--- config.mk ---
export PLATFORM = ihp-sg13g2
export DESIGN_NAME = pkt_arbiter
export DESIGN_NICKNAME = d
export VERILOG_FILES = /design/src/rtl/pkt_arbiter.sv
export SDC_FILE = /design/constraint.sdc
export NUM_CORES = 1
export LEC_CHECK = 0
export ABC_AREA = 1
export BUFFER_PORTS_ARGS = -buffer_cell sg13g2_buf_1
export CAP_MARGIN = 15
export CORE_MARGIN = 20
export CORE_UTILIZATION = 41
export CTS_CLUSTER_DIAMETER = 30
export DETAILED_ROUTE_END_ITERATION = 12
export PLACE_DENSITY_LB_ADDON = 0.05
export SYNTH_ARGS = -nofsm -noshare
export SYNTH_HDL_FRONTEND = slang
export SYNTH_SLANG_ARGS = --single-unit
--- constraint.sdc ---
create_clock -name clk -period 1.3 [get_ports clk]
set_input_delay 0.26 -clock clk [delete_from_list [all_inputs] [get_ports clk]]
set_output_delay 0.26 -clock clk [all_outputs]
set_load 0.02 [all_outputs]
--- src/rtl/pkt_arbiter.sv ---
// Two-source packet arbiter: picks a source while idle, then forwards its
// whole packet word by word to a single downstream port. Ties between the
// sources are broken round robin. Completed packets are counted per source,
// and a sticky flag records any packet longer than MAX_PKT_WORDS.
module pkt_arbiter #(
  parameter int DATA_WIDTH    = 64,
  parameter int CTRL_WIDTH    = 8,
  parameter int CNT_WIDTH     = 16,
  parameter int MAX_PKT_WORDS = 256
) (
  input  logic                  clk,
  input  logic                  reset,
  input  logic [DATA_WIDTH-1:0] in0_data,
  input  logic [CTRL_WIDTH-1:0] in0_ctrl,
  input  logic                  in0_empty,
  output logic                  in0_rd_en,
  input  logic [DATA_WIDTH-1:0] in1_data,
  input  logic [CTRL_WIDTH-1:0] in1_ctrl,
  input  logic                  in1_empty,
  output logic                  in1_rd_en,
  output logic [DATA_WIDTH-1:0] out_data,
  output logic [CTRL_WIDTH-1:0] out_ctrl,
  output logic                  out_wr,
  input  logic                  out_rdy,
  output logic [CNT_WIDTH-1:0]  pkt_cnt0,
  output logic [CNT_WIDTH-1:0]  pkt_cnt1,
  output logic                  err_long
);

  // The word counter must be able to represent MAX_PKT_WORDS + 1 so that the
  // overflow transfer is still distinguishable after it saturates.
  localparam int WC_WIDTH = $clog2(MAX_PKT_WORDS + 2);
  localparam logic [WC_WIDTH-1:0] MAX_WC = WC_WIDTH'(MAX_PKT_WORDS);

  typedef enum logic [1:0] {IDLE, HDR, BODY} state_t;

  state_t                state_reg, state_next;
  logic                  grant_reg, grant_next;
  logic                  last_grant_reg, last_grant_next;
  logic [WC_WIDTH-1:0]   word_cnt_reg, word_cnt_next;
  logic [CNT_WIDTH-1:0]  pkt_cnt0_reg, pkt_cnt0_next;
  logic [CNT_WIDTH-1:0]  pkt_cnt1_reg, pkt_cnt1_next;
  logic                  err_long_reg, err_long_next;
  logic                  grant_empty;
  logic [CTRL_WIDTH-1:0] head_ctrl;

  assign pkt_cnt0 = pkt_cnt0_reg;
  assign pkt_cnt1 = pkt_cnt1_reg;
  assign err_long = err_long_reg;

  // State register: all control and statistics state, synchronous reset.
  always_ff @(posedge clk) begin
    if (reset) begin
      state_reg      <= IDLE;
      grant_reg      <= 1'b0;
      last_grant_reg <= 1'b1;
      word_cnt_reg   <= '0;
      pkt_cnt0_reg   <= '0;
      pkt_cnt1_reg   <= '0;
      err_long_reg   <= 1'b0;
    end else begin
      state_reg      <= state_next;
      grant_reg      <= grant_next;
      last_grant_reg <= last_grant_next;
      word_cnt_reg   <= word_cnt_next;
      pkt_cnt0_reg   <= pkt_cnt0_next;
      pkt_cnt1_reg   <= pkt_cnt1_next;
      err_long_reg   <= err_long_next;
    end
  end

  // Next-state and output logic: arbitration in IDLE, transfers in HDR/BODY.
  always_comb begin
    state_next      = state_reg;
    grant_next      = grant_reg;
    last_grant_next = last_grant_reg;
    word_cnt_next   = word_cnt_reg;
    pkt_cnt0_next   = pkt_cnt0_reg;
    pkt_cnt1_next   = pkt_cnt1_reg;
    err_long_next   = err_long_reg;
    out_wr          = 1'b0;
    in0_rd_en       = 1'b0;
    in1_rd_en       = 1'b0;
    grant_empty     = grant_reg ? in1_empty : in0_empty;
    head_ctrl       = grant_reg ? in1_ctrl  : in0_ctrl;
    out_data        = grant_reg ? in1_data  : in0_data;
    out_ctrl        = head_ctrl;

    case (state_reg)
      IDLE: begin
        word_cnt_next = '0;
        if (!in0_empty && !in1_empty) begin
          grant_next = ~last_grant_reg;
          state_next = HDR;
        end else if (!in0_empty) begin
          grant_next = 1'b0;
          state_next = HDR;
        end else if (!in1_empty) begin
          grant_next = 1'b1;
          state_next = HDR;
        end
      end
      HDR, BODY: begin
        if (!grant_empty && out_rdy) begin
          out_wr    = 1'b1;
          in0_rd_en = ~grant_reg;
          in1_rd_en = grant_reg;
          if (word_cnt_reg >= MAX_WC) err_long_next = 1'b1;
          if (word_cnt_reg != '1) word_cnt_next = word_cnt_reg + WC_WIDTH'(1);
          if (state_reg == HDR) begin
            if (head_ctrl == '0) state_next = BODY;
          end else if (head_ctrl != '0) begin
            // First control word after the body closes the packet.
            state_next      = IDLE;
            last_grant_next = grant_reg;
            word_cnt_next   = '0;
            if (grant_reg) pkt_cnt1_next = pkt_cnt1_reg + CNT_WIDTH'(1);
            else           pkt_cnt0_next = pkt_cnt0_reg + CNT_WIDTH'(1);
          end
        end
      end
      default: state_next = IDLE;
    endcase

    // No strobes may leave the block while reset is held.
    if (reset) begin
      out_wr    = 1'b0;
      in0_rd_en = 1'b0;
      in1_rd_en = 1'b0;
    end
  end

endmodule

==> impl_results.md, run 1 <==
- Reg2Reg Depth: 10
- Post-synth top area share: 36.2%
- Initial DRC count: 356
- CTS Buf Count: 9
- Sequential fraction of the synthesis area: 36.2%
- Via/cell ratio: 5.36
- Hold_sp: err_long
- GRT Metal3 Usage: 18.0%
- Pint: 3.20 mW
- Share of power burned in registers: 44.6%
- First-pass GRT wire length: roughly 32000 um
- Reg2reg end: pkt_cnt1[4]
- Avg Cell Area, Syn: 14.6 um2
- Pwr/cell area: 438 mW/mm2
- Synth area leaders: dfrbpq_1 (36%), mux2_1 (19%), nand2_1 (7.7%)
- Clock Path Buffers: 2
- H-tree depth: 3
- Metal2 usage: around a quarter
- Worst slew margin: 89.5%
- Final setup fails: 87
- Fin cells: 810
- CP Capture Type: flop
- Std-Cell Rows: 31
- Worst Skew: about 7.6 ps
- Port Buffers: 256
- MaxCap Viol Count: 0
- Violated checks: negative setup slack
- RePlAce Congestion: 0.704
- Io pins: 257
- Post-Synthesis Cell Area: 0.00623 mm2
- Setup ws final: -122 ps
- Net Switching: 1.25 mW
- Status: finished, violations left
- Total global routing overflow: 0
- Die ar.: between 0.02 and 0.03 mm2
- Hold Crit Depth: 2
- Reg2reg setup slack: -120 ps
- Power share of the clock group: around an eighth
- Worst skew pair latency: 230 ps
- DRT Pass-1 Iters: 4
- Worst EP arrival: 1530 ps
- Cell total after placement: 780
- Post-synth cell types: 29
- Final Cycle Share: 109%
- Total negative slack: -5070 ps
- Synth Instances: 428
- CTS Hold Buffers Added: 0
- Worst setup path class: reg -> reg
- DRC viols: 0
- CP Max Fanout: 8
- Hold worst-path end: err_long
- Clock Sinks: between 40 and 50
- Commonest cells after routing, fill and taps aside: buf_1 (240), mux2_1 (65), buf_2 (61)
- VDD IR max: 6760 uV
- Final Cell Area: 0.0102 mm2
- Antenna-violating nets left: 0
- LEAKAGE: 347 nW
- YS warnings: 1
- GR Util Metal4: 0.724%
- Ant diodes: 0
- Top Usage Layer GRT: Metal2
- Layout cell share with drive strength beyond 1: 23.6%
- Commonest non-fill, non-tap cell in the layout: buf_1
- Min Tclk post-route: 1420 ps
- Die height: approximately 160 um
- Initial antenna violation count: 0
- Power share of the combinational group: 42.7%
- Synthesis-to-layout area growth: 63.2%
- Die width: 163 um
- Largest net degree at the start of global routing: 9
- Detailed Place HPWL: 18400 um
- Vias: 4343
- CTS tree: built
- Post-synthesis cell type with the largest combined area: dfrbpq_1
- Total Routing Usage GR: 11.1%
- Overall power: approximately 4.5 mW
- WL per Instance: 30.6 um
- Final Slew Violations: 0
- Worst slew pin tran: 264 ps
- R2R Path Start: grant_reg
- Peak Freq: approximately 0.7 GHz
- Critical path data required time: 1410 ps
- Final Hold Vio Count: 0
- Area post-placement: 0.00873 mm2
- Drt total wl: approximately 25000 um
- Hold Crit Class: reg -> reg
- Max-fanout violation count: 0
- Clock root buffer: buf_4
- CTS clk-pin slew, worst paths: 50 ps
- Vias in the first global route: 4139
- Critical path launch point type: flop
- Yosys reg bits: 46
- Number of nets in the layout: 959
- RSZ-0062 raised after global routing: yes
- Tap cells: 0
- Initial core utilization: a little over two fifths
- Core area: 0.0144 mm2
- Fill cell count: 663
- Sw Ratio: about 28%
[worst max-delay path by stage]
stage	slack (ps)	end	start
2_1_floorplan	-50	pkt_cnt1[6]	grant_reg
3_3_place_gp	-40	pkt_cnt0[15]	in1_empty
3_5_place_dp	-90	out_data[27]	grant_reg
4_1_cts	-80	pkt_cnt1[1]	grant_reg
5_1_grt	-220	pkt_cnt1[1]	grant_reg
6_report	-120	pkt_cnt1[4]	grant_reg
[layer usage]
metal   routed length, um  up-vias
Metal4               1670        2
Metal1                  -     2161
Metal5                 40        -
Metal3              11800      203
Metal2              11300     1977
[through the flow]
| step | hold WS [ps] | setup WS [ps] | utilization [%] |
|---|---|---|---|
| after floorplan | 277 | -45.7 | - |
| after global placement | 281 | -43.0 | 60.6 |
| after detailed placement | 281 | -95.0 | 60.6 |
| after CTS | 295 | -78.5 | 66.4 |
| after global routing | 303 | -224 | 70.6 |
| final | 291 | -122 | 70.6 |
[cells in the mapped netlist]
cell type / number
o21ai_1: 18
a21o_1: 1
a21oi_1: 29
buf_2: 1
nor2b_1: 7
nor3_1: 20
and2_1: 1
nor2b_2: 2
inv_1: 50
nand2_2: 6
xor2_1: 7
a22oi_1: 1
dfrbpq_1: 46
nor2_2: 8
nor4_1: 1
nand3_1: 13
buf_4: 1
nand2_1: 66
nor4_2: 2
xnor2_1: 12
tiehi: 1
buf_8: 6
nor2_1: 38
mux2_1: 66
nand4_1: 6
buf_1: 12
inv_4: 3
a21oi_2: 1
nor3_2: 3
[area by class of cell]
class	count	area (um2)	share of cell area, %
Clock buffer	9	131	1.29
Clock inverter	2	10.9	0.107
Inverter	53	336	3.30
Multi-Input combinational cell	308	3630	35.7
Sequential cell	46	2260	22.2
Tie cell	46	334	3.28
Timing Repair Buffer	346	3470	34.2
[worst max-delay path, cell delays in order (launching register included)]
cell	delay, ps
dfrbpq_2	210
buf_8	90
buf_16	80
o21ai_1	190
nor4_2	80
nand2_2	60
nand4_1	170
buf_8	150
nor3_1	140
nor2_1	70
nor2_1	60
[power by group through the flow]
stage	clock (mW)	sequential, mW	combinational (mW)
4_1_cts	0.595	1.98	1.59
3_3_place_gp	0	2.01	1.28
3_5_place_dp	0	2.01	1.30
2_1_floorplan	0	2.01	0.853
6_report	0.568	1.99	1.90
5_1_grt	0.641	1.99	1.99
[timing repair]
item / CTS / global route
pin swaps: 10 / 21
cloned: 0 / 0
resized for setup: 105 / 104
setup endpoints to repair: 94 / 100
setup buffers: 14 / 9
[kinds of logic (layout without fill, tap and decap cells)]
logic type | count (synthesis) | count (layout) | synth area share [%]
other | 1 | 46 | 0.117
multiplexers | 66 | 66 | 19.2
flip-flops | 46 | 46 | 36.2
XOR/XNOR | 19 | 19 | 4.43
AO/OA/AOI/OAI | 50 | 50 | 7.46
AND/OR/NAND/NOR | 173 | 173 | 23.7
buffers and inverters | 73 | 410 | 8.94
No activity file was read; power rests on OpenSTA's default activity.
==> run 2: changes to the inputs <==
- CORE_ASPECT_RATIO: not set -> 0.75
==> run 2 against run 1 <==
The flow still finishes with violations (negative setup slack). Register-to-register slack improved by 40 ps. Largest cell class unchanged. Core utilization shrank 3.3 points. Wire length down 8.4%. Final cell count grew 0.99%. Total power increased by 0.61%. Sequential cell count unchanged. Worst setup slack improved by 41 ps. Non-clock buffer count increased by 8. Largest power group unchanged. Combinational power down 15%. Worst hold slack improved by 6.7 ps.
==> impl_results.md, run 2 (synthesis gave the netlist of run 1 again) <==
- Commonest non-fill, non-tap cell in the layout: buf_1 (unchanged)
- LEAKAGE: 352 nW (was 347 nW)
- Port Buffers: 256 (unchanged)
- Status: finished, violations left (unchanged)
- Worst skew pair latency: 170 ps (was 230 ps)
- Overall power: 4.48 mW (was 4.45 mW)
- Max-fanout violation count: 0 (unchanged)
- CTS Buf Count: 9 (unchanged)
- Io pins: 257 (unchanged)
- Peak Freq: 0.724 GHz (was 0.703 GHz)
- Cell Chain, Critical Path: buf_8 -> buf_2 -> o21ai_1 -> buf_1 -> buf_1 -> buf_1 -> buf_1 -> buf_2 -> buf_8 (was buf_8 -> buf_16 -> o21ai_1 -> nor4_2 -> nand2_2 -> nand4_1 -> buf_8 -> nor3_1 -> nor2_1 -> nor2_1)
- Via/cell ratio: 5.18 (was 5.36)
- R2R Path Start: grant_reg (unchanged)
- Total Routing Usage GR: 10.5% (was 11.1%)
- Min Tclk post-route: 1380 ps (was 1420 ps)
- Final Slew Violations: 0 (unchanged)
- MaxCap Viol Count: 0 (unchanged)
- CP Capture Type: output port (was flop)
- Critical path launch point type: flop (unchanged)
- First-pass GRT wire length: 31100 um (was 32400 um)
- Clock Path Buffers: 2 (unchanged)
- Worst slew pin tran: 207 ps (was 264 ps)
- Core area: 0.0145 mm2 (was 0.0144 mm2)
- RePlAce Congestion: 0.758 (was 0.704)
- Initial DRC count: 306 (was 356)
- CTS tree: built (unchanged)
- Commonest cells after routing, fill and taps aside: buf_1 (301), mux2_1 (66), nand2_1 (57) (was buf_1 (240), mux2_1 (65), buf_2 (61))
- Slowest stage delay, CP: 190 ps (was 210 ps)
- Antenna-violating nets left: 0 (unchanged)
- H-tree depth: 3 (unchanged)
- Final Cycle Share: 106% (was 109%)
- Hold Crit Class: reg -> reg (unchanged)
- Final Hold Vio Count: 0 (unchanged)
- CTS clk-pin slew, worst paths: 30 ps (was 50 ps)
- Die width: 182 um (was 163 um)
- VDD IR max: 7520 uV (was 6760 uV)
- Clock Sinks: 46 (unchanged)
- Die ar.: 0.0268 mm2 (was 0.0267 mm2)
- Pwr/cell area: 459 mW/mm2 (was 438 mW/mm2)
- CP max-delay cell: dfrbpq_2 (unchanged)
- Total negative slack: -2030 ps (was -5070 ps)
- Critical path data required time: 1040 ps (was 1410 ps)
- Vias: 4238 (was 4343)
- Die height: 147 um (was 163 um)
- Ant diodes: 0 (unchanged)
- Clock root buffer: buf_8 (was buf_4)
- Crit path capture: out_ctrl[4] (was pkt_cnt1[4])
- Number of nets in the layout: 967 (was 959)
- CTS Hold Buffers Added: 0 (unchanged)
- Worst Skew: 4.71 ps (was 7.58 ps)
- Setup ws final: -81.2 ps (was -122 ps)
- CP Max Fanout: 8 (unchanged)
- Initial antenna violation count: 0 (unchanged)
- Total global routing overflow: 0 (unchanged)
- Detailed Place HPWL: 18800 um (was 18400 um)
- CP startpoint: grant_reg (unchanged)
- Drt total wl: 22700 um (was 24800 um)
- Tap cells: 0 (unchanged)
- RSZ-0062 raised after global routing: yes (unchanged)
- Synthesis-to-layout area growth: 56.7% (was 63.2%)
- Vias in the first global route: 3988 (was 4139)
- Reg2reg setup slack: -80 ps (was -120 ps)
- Reg2reg end: pkt_cnt1[1] (was pkt_cnt1[4])
- Largest net degree at the start of global routing: 9 (unchanged)
- DRT Pass-1 Iters: 5 (was 4)
- Std-Cell Rows: 27 (was 31)
- WL per Instance: 27.7 um (was 30.6 um)
- Worst slew margin: 91.7% (was 89.5%)
- Crit-path most repeated cell: buf_1
- Reg2Reg Depth: 11 (was 10)
- Worst EP arrival: 1120 ps (was 1530 ps)
- Layout cell share with drive strength beyond 1: 15.0% (was 23.6%)
- Final setup fails: 58 (was 87)
- Violated checks: negative setup slack (unchanged)
- Initial core utilization: 43.0% (was 43.3%)
- DRC viols: 0 (unchanged)
- Worst setup path class: reg -> out (was reg -> reg)
[run 2: cell count changes in the layout (fill, tap and decap cells not counted), sizes merged]
| cell | delta |
|---|---|
| buf | +8 |
[run 2: critical path, delay by kind of cell, from the launching register on]
family	cells	cell delay (ps)
AO/OA/AOI/OAI	1	140
flip-flops	1	190
buffers and inverters	8	610
[run 2: routing by layer]
metal / wire length, um / GRT usage (%) / up-vias
Metal1: - / - / 2172
Metal2: 11100 / 25.2 / 1925
Metal3: 10700 / 17.6 / 139
Metal4: 925 / 0.118 / 2
Metal5: 15 / 0 / -
[run 2: report_power, final]
part,total [mW],switching [mW],internal [mW]
clock,0.872,0.359,0.513
combinational,1.62,0.844,0.772
sequential,1.99,0.0173,1.97
[run 2: cell type report]
| class | instances | area, um2 |
|---|---|---|
| repair buffers | 354 | 3070 |
| clock inverters | 2 | 10.9 |
| fillers | 754 | 4740 |
| flip-flops and latches | 46 | 2260 |
| tie cells | 46 | 334 |
| inverters | 53 | 321 |
| clock buffers | 9 | 212 |
| multi-input cells | 308 | 3560 |
[run 2: repair_timing]
item / 4_1_cts / 5_1_grt
pin swaps: 7 / 8
endpoints found under the setup margin: 94 / 88
resized for setup: 60 / 58
setup buffers: 15 / 10
[run 2: worst min-delay path by stage]
stage,from,end,slack (ps),cells past startpoint
after CTS,err_long,err_long,300,2
after detailed placement,err_long,err_long,290,2
final,err_long,err_long,300,2
after global placement,err_long,err_long,270,2
after global routing,err_long,err_long,320,2
after floorplan,word_cnt_reg[7],word_cnt_reg[7],280,2
[run 2: metrics by stage]
stage / area (um2) / hold WS [ps] / utilization [%] / instances / worst slack (ps)
after floorplan: 6580 / 277 / - / 473 / -45.7
after global placement: 8760 / 272 / 60.4 / 784 / -44.2
after detailed placement: 8760 / 294 / 60.4 / 784 / -87.0
after CTS: 9330 / 302 / 64.3 / 810 / -59.5
after global routing: 9760 / 321 / 67.3 / 818 / -186
final: 9760 / 298 / 67.3 / 818 / -81.2
==> run 3: changes to the inputs <==
- CELL_PAD_IN_SITES_DETAIL_PLACEMENT: not set -> 0
- CELL_PAD_IN_SITES_GLOBAL_PLACEMENT: not set -> 2
- CORE_MARGIN: 20 -> not set
- CORE_UTILIZATION: 41 -> 23
- SKIP_CTS_REPAIR_TIMING: not set -> 1
==> run 3 against run 2 <==
The flow still finishes with violations (negative setup slack). Via count is 8.3% lower. Sequential power is essentially flat. Total power grew 1.4%. Worst setup slack got worse by 32 ps. Wire length fell by 7.9%. Clock-buffer cell count unchanged. Die area rose by 49%. Global-route usage is 3.9 points lower. Register-to-register slack worse by 30 ps.
==> impl_results.md, run 3 (synthesis gave the netlist of run 1 again) <==
- Status: finished, violations left (unchanged)
- Violated checks: negative setup slack (unchanged)
- Worst setup path class: reg -> reg (was reg -> out)
- Core area: 0.0265 mm2 (was 0.0145 mm2)
- Pwr/cell area: 456 mW/mm2 (was 459 mW/mm2)
- Initial core utilization: 23.5% (was 43.0%)
- CTS Buf Count: 9 (unchanged)
- Worst EP arrival: 1470 ps (was 1120 ps)
- Overall power: 4.54 mW (was 4.48 mW)
- Reg2reg end: pkt_cnt1[7] (was pkt_cnt1[1])
- Port Buffers: 256 (unchanged)
- Hold WS: 292 ps (was 298 ps)
- Min Tclk post-route: 1410 ps (was 1380 ps)
- CP Max Fanout: 7 (was 8)
- Vias: 3885 (was 4238)
- DRT Pass-1 Iters: 4 (was 5)
- Clock root buffer: buf_8 (unchanged)
- Antenna-violating nets left: 0 (unchanged)
- Setup ws final: -113 ps (was -81.2 ps)
- First-pass GRT wire length: 29600 um (was 31100 um)
- Initial DRC count: 137 (was 306)
- CP max-delay cell: dfrbpq_2 (unchanged)
- CP Capture Type: flop (was output port)
- Final Cycle Share: 109% (was 106%)
- Std-Cell Rows: 37 (was 27)
- Register area: 0.00226 mm2 (unchanged)
- Final Slew Violations: 0 (unchanged)
- Multi-input logic area: 0.00365 mm2 (was 0.00356 mm2)
- Io pins: 257 (unchanged)
- Worst slew pin tran: 216 ps (was 207 ps)
- Worst slew margin: 91.4% (was 91.7%)
- VDD IR max: 8640 uV (was 7520 uV)
- Total global routing overflow: 0 (unchanged)
- R2R Path Start: grant_reg (unchanged)
- RePlAce Congestion: 0.602 (was 0.758)
- Buf/Inv on CP: 7 (was 8)
- Ant diodes: 0 (unchanged)
- Initial antenna violation count: 0 (unchanged)
- Total Routing Usage GR: 6.60% (was 10.5%)
- Die height: 178 um (was 147 um)
- Largest net degree at the start of global routing: 9 (unchanged)
- RSZ-0062 raised after global routing: yes (unchanged)
- Die ar.: 0.0399 mm2 (was 0.0268 mm2)
- Hold Crit Class: reg -> reg (unchanged)
- Clock Path Buffers: 2 (unchanged)
- Final Hold Vio Count: 0 (unchanged)
- DRC viols: 0 (unchanged)
- Worst skew pair latency: 170 ps (about the same)
- Detailed Place HPWL: 18100 um (was 18800 um)
- Peak Freq: 0.708 GHz (was 0.724 GHz)
- Slowest stage delay, CP: 200 ps (was 190 ps)
- Critical path data required time: 1350 ps (was 1040 ps)
- Die width: 225 um (was 182 um)
- Fill cell count: 1773 (was 754)
- Crit path max-delay family: buffers and inverters (unchanged)
- Hold Crit Depth: 2 (unchanged)
- Cell Chain, Critical Path: buf_8 -> inv_8 -> o21ai_1 -> a21oi_2 -> inv_2 -> nor2_2 -> buf_2 -> nand4_1 -> buf_8 -> buf_2 -> buf_8 -> nor3_1 -> nor3_1 (was buf_8 -> buf_2 -> o21ai_1 -> buf_1 -> buf_1 -> buf_1 -> buf_1 -> buf_2 -> buf_8)
- WL per Instance: 25.6 um (was 27.7 um)
- Hold_sp: err_long (unchanged)
- Final setup fails: 44 (was 58)
- Worst path depth: 13 (was 9)
- Synthesis-to-layout area growth: 60.1% (was 56.7%)
- Crit path capture: pkt_cnt1[7] (was out_ctrl[4])
- Reg2Reg Depth: 13 (was 11)
- Layout cell share with drive strength beyond 1: 18.7% (was 15.0%)
- Final core occ: 37.6% (was 67.3%)
- Number of nets in the layout: 964 (was 967)
- Commonest non-fill, non-tap cell in the layout: buf_1 (unchanged)
- Max-fanout violation count: 0 (unchanged)
- Total negative slack: -2440 ps (was -2030 ps)
- Critical path launch point type: flop (unchanged)
- H-tree depth: 3 (unchanged)
- Clock Sinks: 46 (unchanged)
- CP startpoint: grant_reg (unchanged)
- Vias in the first global route: 4023 (was 3988)
- Pre-CTS WS: -83.3 ps (was -87.0 ps)
- LEAKAGE: 1080 nW (was 352 nW)
- Tap cells: 0 (unchanged)
- MaxCap Viol Count: 0 (unchanged)
- Reg2reg setup slack: -110 ps (was -80 ps)
- Via/cell ratio: 4.77 (was 5.18)
- CTS clk-pin slew, worst paths: 30 ps (about the same)
- Worst Skew: 4.15 ps (was 4.71 ps)
- Drt total wl: 20900 um (was 22700 um)
- Crit-path most repeated cell: buf_8 (was buf_1)
- CTS tree: built (unchanged)
- Commonest cells after routing, fill and taps aside: buf_1 (289), mux2_1 (66), inv_1 (49) (was buf_1 (301), mux2_1 (66), nand2_1 (57))
run 3: worst min-delay path by stage:
stage | endpoint
floorplan | word_cnt_reg[7]
global placement | err_long
detailed placement | err_long
CTS | err_long
global route | err_long
finish | err_long
run 3: metrics by stage:
| stage | cells | cell area, um2 |
|---|---|---|
| final | 815 | 9970 |
| after global routing | 815 | 9970 |
| after CTS | 804 | 9140 |
| after detailed placement | 793 | 8910 |
| after global placement | 793 | 8910 |
| after floorplan | 473 | 6580 |
run 3: power breakdown:
part	switching (mW)	internal [mW]
combinational	0.824	0.828
sequential	0.0203	1.97
clock	0.382	0.514
run 3: area by class of cell:
cell class | count | share of cell area, %
repair buffers | 351 | 31.8
inverters | 53 | 3.42
clock inverters | 2 | 0.109
tie cells | 46 | 3.35
flip-flops and latches | 46 | 22.6
clock buffers | 9 | 2.13
multi-input cells | 308 | 36.6
run 3: metal layers:
layer	track usage (%)	share of wire [%]	wire length (um)	vias up
Metal2	13.9	47	9850	1697
Metal1	-	-	-	2169
Metal3	12.6	53	11000	19
Metal5	0	0	0	-
Metal4	0	0.30	63	0
run 3: worst register-to-register path: stages, from the launching register on:
cell      delay, ps
dfrbpq_2        200
buf_8            90
inv_8            20
o21ai_1          60
a21oi_2          80
inv_2            50
nor2_2          100
buf_2           110
nand4_1         140
buf_8           130
buf_2            80
buf_8            80
nor3_1           80
nor3_1           60
